<file path="config.mk">
export PLATFORM = ihp-sg13g2
export DESIGN_NAME = branch_predictor_btb
export DESIGN_NICKNAME = d
export VERILOG_FILES = /design/src/rtl/branch_predictor_btb.sv
export SDC_FILE = /design/constraint.sdc
export NUM_CORES = 1
export LEC_CHECK = 0
export BUFFER_PORTS_ARGS = -buffer_cell sg13g2_buf_4
export CAP_MARGIN = 20
export CORE_AREA = 20 20 361 364
export CTS_CLUSTER_DIAMETER = 150
export CTS_CLUSTER_SIZE = 5
export DETAILED_ROUTE_END_ITERATION = 12
export DIE_AREA = 0 0 381 384
export SLEW_MARGIN = 20
export SYNTH_ARGS = -nofsm -noshare
export SYNTH_HDL_FRONTEND = slang
export SYNTH_SLANG_ARGS = --single-unit
</file>
<file path="constraint.sdc">
create_clock -name clk -period 2.4 [get_ports clk]
set_input_delay 0.24 -clock clk [delete_from_list [all_inputs] [get_ports clk]]
set_output_delay 0.24 -clock clk [all_outputs]
set_load 0.005 [all_outputs]
</file>
<file path="src/rtl/branch_predictor_btb.sv">
// Direct-mapped branch target buffer with per-entry saturating direction
// counters. Fetch looks up combinationally; decode trains the table and gets
// a combinational mispredict flag back. Two saturating performance counters
// track resolved branches and mispredicts.
module branch_predictor_btb #(
  parameter int PC_WIDTH   = 16,
  parameter int ENTRIES    = 16,
  parameter int CNT_WIDTH  = 2,
  parameter int STAT_WIDTH = 16
) (
  input  logic                  clk,
  input  logic                  rst_n,
  input  logic [PC_WIDTH-1:0]   lookup_pc,
  output logic [PC_WIDTH-1:0]   next_pc,
  output logic                  pred_taken,
  input  logic                  upd_valid,
  input  logic [PC_WIDTH-1:0]   upd_pc,
  input  logic                  upd_taken,
  input  logic [PC_WIDTH-1:0]   upd_target,
  output logic                  upd_mispredict,
  input  logic                  clr_stats,
  output logic [STAT_WIDTH-1:0] br_count,
  output logic [STAT_WIDTH-1:0] mispred_count
);

  localparam int IDX_W = $clog2(ENTRIES);
  localparam int TAG_W = PC_WIDTH - IDX_W - 1;

  localparam logic [CNT_WIDTH-1:0]  CTR_MAX  = '1;
  localparam logic [CNT_WIDTH-1:0]  CTR_WT   = CNT_WIDTH'(1) << (CNT_WIDTH - 1);
  localparam logic [CNT_WIDTH-1:0]  CTR_WNT  = CTR_WT - CNT_WIDTH'(1);
  localparam logic [STAT_WIDTH-1:0] STAT_MAX = '1;

  logic [ENTRIES-1:0]    valid_q, valid_d;
  logic [TAG_W-1:0]      tag_q    [ENTRIES];
  logic [TAG_W-1:0]      tag_d    [ENTRIES];
  logic [PC_WIDTH-1:0]   target_q [ENTRIES];
  logic [PC_WIDTH-1:0]   target_d [ENTRIES];
  logic [CNT_WIDTH-1:0]  ctr_q    [ENTRIES];
  logic [CNT_WIDTH-1:0]  ctr_d    [ENTRIES];
  logic [STAT_WIDTH-1:0] br_count_q, br_count_d;
  logic [STAT_WIDTH-1:0] mispred_count_q, mispred_count_d;

  logic [IDX_W-1:0] lk_idx, up_idx;
  logic [TAG_W-1:0] lk_tag, up_tag;
  logic             lk_hit, up_hit, up_pred;

  // Bit 0 of the PC carries no information for halfword-aligned code.
  logic unused_upd_pc_bit0;
  assign unused_upd_pc_bit0 = upd_pc[0];

  assign lk_idx = lookup_pc[IDX_W:1];
  assign lk_tag = lookup_pc[PC_WIDTH-1:IDX_W+1];
  assign up_idx = upd_pc[IDX_W:1];
  assign up_tag = upd_pc[PC_WIDTH-1:IDX_W+1];

  // Fetch-side prediction from the current (pre-update) table contents.
  always_comb begin
    lk_hit     = valid_q[lk_idx] && (tag_q[lk_idx] == lk_tag);
    pred_taken = lk_hit && ctr_q[lk_idx][CNT_WIDTH-1];
    next_pc    = pred_taken ? target_q[lk_idx] : lookup_pc + PC_WIDTH'(2);
  end

  // Decode-side mispredict check against the entry for upd_pc.
  always_comb begin
    up_hit         = valid_q[up_idx] && (tag_q[up_idx] == up_tag);
    up_pred        = up_hit && ctr_q[up_idx][CNT_WIDTH-1];
    upd_mispredict = upd_valid &&
                     ((up_pred != upd_taken) ||
                      (up_pred && upd_taken && (target_q[up_idx] != upd_target)));
  end

  // Table training: adjust counter on hit, allocate on taken miss.
  always_comb begin
    valid_d  = valid_q;
    tag_d    = tag_q;
    target_d = target_q;
    ctr_d    = ctr_q;
    if (upd_valid) begin
      if (up_hit) begin
        if (upd_taken) begin
          if (ctr_q[up_idx] != CTR_MAX) ctr_d[up_idx] = ctr_q[up_idx] + CNT_WIDTH'(1);
          target_d[up_idx] = upd_target;
        end else if (ctr_q[up_idx] != '0) begin
          ctr_d[up_idx] = ctr_q[up_idx] - CNT_WIDTH'(1);
        end
      end else if (upd_taken) begin
        valid_d[up_idx]  = 1'b1;
        tag_d[up_idx]    = up_tag;
        target_d[up_idx] = upd_target;
        ctr_d[up_idx]    = CTR_WT;
      end
    end
  end

  // Saturating performance counters; clear wins over increment.
  always_comb begin
    br_count_d      = br_count_q;
    mispred_count_d = mispred_count_q;
    if (clr_stats) begin
      br_count_d      = '0;
      mispred_count_d = '0;
    end else begin
      if (upd_valid && (br_count_q != STAT_MAX))
        br_count_d = br_count_q + STAT_WIDTH'(1);
      if (upd_mispredict && (mispred_count_q != STAT_MAX))
        mispred_count_d = mispred_count_q + STAT_WIDTH'(1);
    end
  end

  // State registers with asynchronous clear.
  always_ff @(posedge clk or negedge rst_n) begin
    if (!rst_n) begin
      valid_q         <= '0;
      br_count_q      <= '0;
      mispred_count_q <= '0;
      for (int unsigned i = 0; i < ENTRIES; i++) begin
        tag_q[i]    <= '0;
        target_q[i] <= '0;
        ctr_q[i]    <= CTR_WNT;
      end
    end else begin
      valid_q         <= valid_d;
      tag_q           <= tag_d;
      target_q        <= target_d;
      ctr_q           <= ctr_d;
      br_count_q      <= br_count_d;
      mispred_count_q <= mispred_count_d;
    end
  end

  assign br_count      = br_count_q;
  assign mispred_count = mispred_count_q;

endmodule

</file>
==> flow_summary_export.csv <==
group,metric,value,unit
synth,synthesis.instances,2085,
sta,period_minus_slack,2.40,ns
sta,setup_slack,-0.00175,ns
worst_setup_path,worst-path-max-fanout,6,
placed_design,post-place-cells,2456,
grt,number_of_antenna_violations_at_the_first_check_in_global_routing,0,
worst_setup_path,setup_crit_end_kind,"output pin",
synth,synth_top_cell_area_share,47.3,%
sta,final-setup-viol-count,1,
clocking,clock_tree.root_cell,"sg13g2_buf_16",
worst_setup_path,cp_slowest_stage_delay,0.27,ns
synth,synth_sequential_area_ratio,47.3,%
status,run_status,"finished with violations",
synth,synth_top_cell_by_area,"sg13g2_dfrbpq_1",
grt,metal4_usage,0.0653,%
route,via_per_inst,7.48,
finish,number_of_diodes,0,
sta,worst_clock_skew,0.0156,ns
sta,drv_slew,0,
clocking,clock-sinks,512,
worst_setup_path,critical-path-top-delay-family,"buffers and inverters",
route,metal3_length,58.4,mm
floorplan,initial_util,45.7,%
route,drt-metal2-wl,58.3,mm
placed_design,finalWeightedCongestion,0.504,
grt,grt.total_usage,10.5,%
synth,synth_simple_gate_area_share,6.11,%
pwr,power.total,0.0290,W
synth,ys.warnings.count,1,
synth,synth_area_per_cell,25.4,sq um
finish,layout-area-overhead-vs-synth,19.7,%
finish,nNetsFinal,2657,
synth,muxShareOfSynthArea,36.7,%
route,routedWlPerCell,45.6,um
synth,synth.most_common_cell,"sg13g2_mux2_1",
synth,main_synth_ff_type,"sg13g2_dfrbpq_1",
sta,timing_hold_violations_final,0,
clocking,clock_latency_at_the_later_pin_of_the_worst_skew_pair,0.35,ns
grt,grt.metal3_usage,18.7,%
route,drt_pass1_iterations,4,
synth,syn-cell-area,53000,sq um
worst_setup_path,critPathLaunchType,"primary input",
pwr,static-leakage-power,3880,nW
route,totalWireLength,119,mm
worst_setup_path,worstPathCellList,"buf_4 > buf_2 > mux4_1 > mux4_1 > xnor2_1 > nand4_1 > nor3_2 > buf_8 > buf_8 > nand2_1 > o21ai_1 > buf_4",
finish,final_layout_size_suffix_gt1_share,20.3,%
sta,grt_setup_unrepaired,"true",
grt,grt.busiest_layer,"Metal2",
worst_setup_path,cpMaxStageDelayCell,"sg13g2_mux4_1",
route,route.vias.total,19500,
synth,dominant_combinational_cell_family_by_area_after_synthesis,"multiplexers",
floorplan,core,116000,sq um
status,failing_checks,"fanout limit, setup timing",
grt,grt_max_degree,17,
grt,first_global_vias,21200,
placed_design,dp_wirelength,89.5,mm
sta,clock.fmax,0.416,GHz
sta,max_fanout_violation_count,1,
worst_setup_path,critPathKind,"in2out",
floorplan,tap_cell_instance_count,0,
route,routed-wl-metal4,2.33,mm
worst_setup_path,worstPathBufferInverterCount,5,
floorplan,die_y,384,um
worst_setup_path,worstPathRequired,2.16,ns
synth,ys_seq_elements,512,
clocking,level_count_of_the_clock_h_tree,4,
synth,synthXorXnorAreaFrac,2.11,%
synth,ys_top_cells_by_area,"sg13g2_dfrbpq_1 (47%), sg13g2_mux2_1 (20%), sg13g2_mux4_1 (17%)",
clocking,deepest_clock_path_buffer_count,3,
synth,synth_fp_nets,2138,
route,drc,0,
floorplan,die_x,381,um
sta,slew_headroom,80.6,%
synth,complex_gate_fraction_of_the_synthesized_area,1.36,%
floorplan,number_of_standard_cell_rows_in_the_floorplan,90,
job,max-cap-violations,0,
floorplan,floorplan.die_area,146000,sq um
pwr,power.density,458,nW/um^2
finish,fin_cells,2612,
clocking,cts_made_buffers,120,
route,route.antenna.remaining_nets,0,
grt,grt_pass1_wl,174,mm
synth,synth.lib_cells_used.distinct,36,
worst_setup_path,arrival,2.16,ns
sta,timing.final.crit_share,100,%
floorplan,top_level_ports,103,
finish,fillCellCount,5661,
clocking,tritoncts,"done",
synth,ys_top_cells_by_count,"sg13g2_mux2_1 (588), sg13g2_dfrbpq_1 (512), sg13g2_mux4_1 (231)",
pwr,ir_worst_vdd,8.83,mV
grt,gr-usage-metal2,23.4,%
clocking,clk_pin_slew,0.02,ns
placed_design,buffer_ports.inserted,101,
route,first_iter_violations,1141,
sta,tightest_slew,0.487,ns
grt,grt_overflow,0,
hold_path,hold_path.class,"in2reg",
-- cells in the final DEF, fill, tap and decap left out, types with 19 or more instances in the layout --
| cell | instances |
|---|---|
| sg13g2_o21ai_1 | 41 |
| sg13g2_nand4_1 | 22 |
| sg13g2_xnor2_1 | 51 |
| sg13g2_nor2_1 | 54 |
| sg13g2_buf_8 | 78 |
| sg13g2_nor3_2 | 19 |
| sg13g2_mux4_1 | 231 |
| sg13g2_buf_2 | 100 |
| sg13g2_nand3_1 | 50 |
| sg13g2_nand2_1 | 60 |
| sg13g2_dfrbpq_1 | 492 |
| sg13g2_inv_1 | 23 |
| sg13g2_mux2_1 | 587 |
| sg13g2_dfrbpq_2 | 20 |
| sg13g2_buf_4 | 132 |
| sg13g2_xor2_1 | 26 |
| sg13g2_buf_16 | 147 |
| sg13g2_buf_1 | 307 |
| sg13g2_nand2b_1 | 32 |
| sg13g2_nor2b_1 | 23 |
-- area by class of cell --
| type | count | area, sq um | share of cell area (%) |
|---|---|---|---|
| multi-input combinational | 1310 | 24600 | 38.8 |
| timing repair buffer | 634 | 7680 | 12.1 |
| sequential | 512 | 25100 | 39.6 |
| inverter | 26 | 154 | 0.243 |
| clock buffer | 130 | 5880 | 9.26 |
-- state kept, by name, indices dropped and copies added, names as in the netlist --
register       cells
ctr_q             32
mispred_count     16
br_count          16
valid_q           16
target_q         256
tag_q            176
-- power by group --
group | total [W] | switching [W] | internal [W]
Sequential | 0.0144 | 0.000820 | 0.0136
Clock | 0.0110 | 0.00319 | 0.00780
Combinational | 0.00362 | 0.00138 | 0.00223
-- metrics by stage --
step           hold WS [ns]  worst slack (ns)  instance area (sq um)  TNS (ns)  util, %
2_1_floorplan         0.273             0.412                  53000         0        -
3_3_place_gp          0.288            -0.223                  56900     -3.26     49.0
3_5_place_dp          0.287            -0.210                  56900     -4.12     49.0
4_1_cts              0.0437          -0.00922                  63100  -0.00922     54.5
5_1_grt              0.0133            -0.120                  63500     -1.19     54.7
6_report             0.0957          -0.00175                  63500  -0.00175     54.7
-- layer usage --
| layer | vias up | share of wire, % |
|---|---|---|
| Metal1 | 9489 | - |
| Metal2 | 9662 | 49 |
| Metal3 | 375 | 49 |
| Metal4 | 7 | 2.0 |
| Metal5 | - | 0.047 |
-- repair_timing --
action                                  in CTS  in global routing
pin swaps                                   16                 20
endpoints found under the setup margin      11                 18
setup buffers                               17                 10
gates resized for setup                     42                 45
hold buffers                                 0                  0
-- cells by family (layout without fill, tap and decap cells) --
kind of cell           after synthesis  in the layout
multiplexers                       819            819
flip-flops                         512            512
AND/OR/NAND/NOR                    342            342
buffers and inverters              263            790
XOR/XNOR                            77             77
AO/OA/AOI/OAI                       72             72
-- final timing paths --
check / cells after the start / slack, ns / endpoint / from
max: 12 / -0.002 / next_pc[13] / lookup_pc[2]
min: 2 / 0.1 / target_q[136] / upd_target[8]
max reg2reg: 12 / 0.20 / mispred_count[6] / target_q[231]
min reg2reg: 1 / 0.29 / valid_q[2] / valid_q[2]
max in group asynchronous: 5 / 1.27 / tag_q[68] / rst_n
min in group asynchronous: 2 / 0.29 / mispred_count[1] / rst_n
-- worst reg2reg max path, stage delays in order (launching register included) --
cell and delay (ns):
sg13g2_dfrbpq_2 0.18, sg13g2_mux4_1 0.20, sg13g2_nor2_1 0.05, sg13g2_a221oi_1 0.12
sg13g2_xnor2_1 0.20, sg13g2_nand3_1 0.14, sg13g2_a221oi_1 0.30, sg13g2_buf_4 0.20
sg13g2_and4_2 0.19, sg13g2_buf_1 0.08, sg13g2_buf_2 0.13, sg13g2_or4_1 0.13
sg13g2_mux2_1 0.16
(Power assumes the default switching activity.)
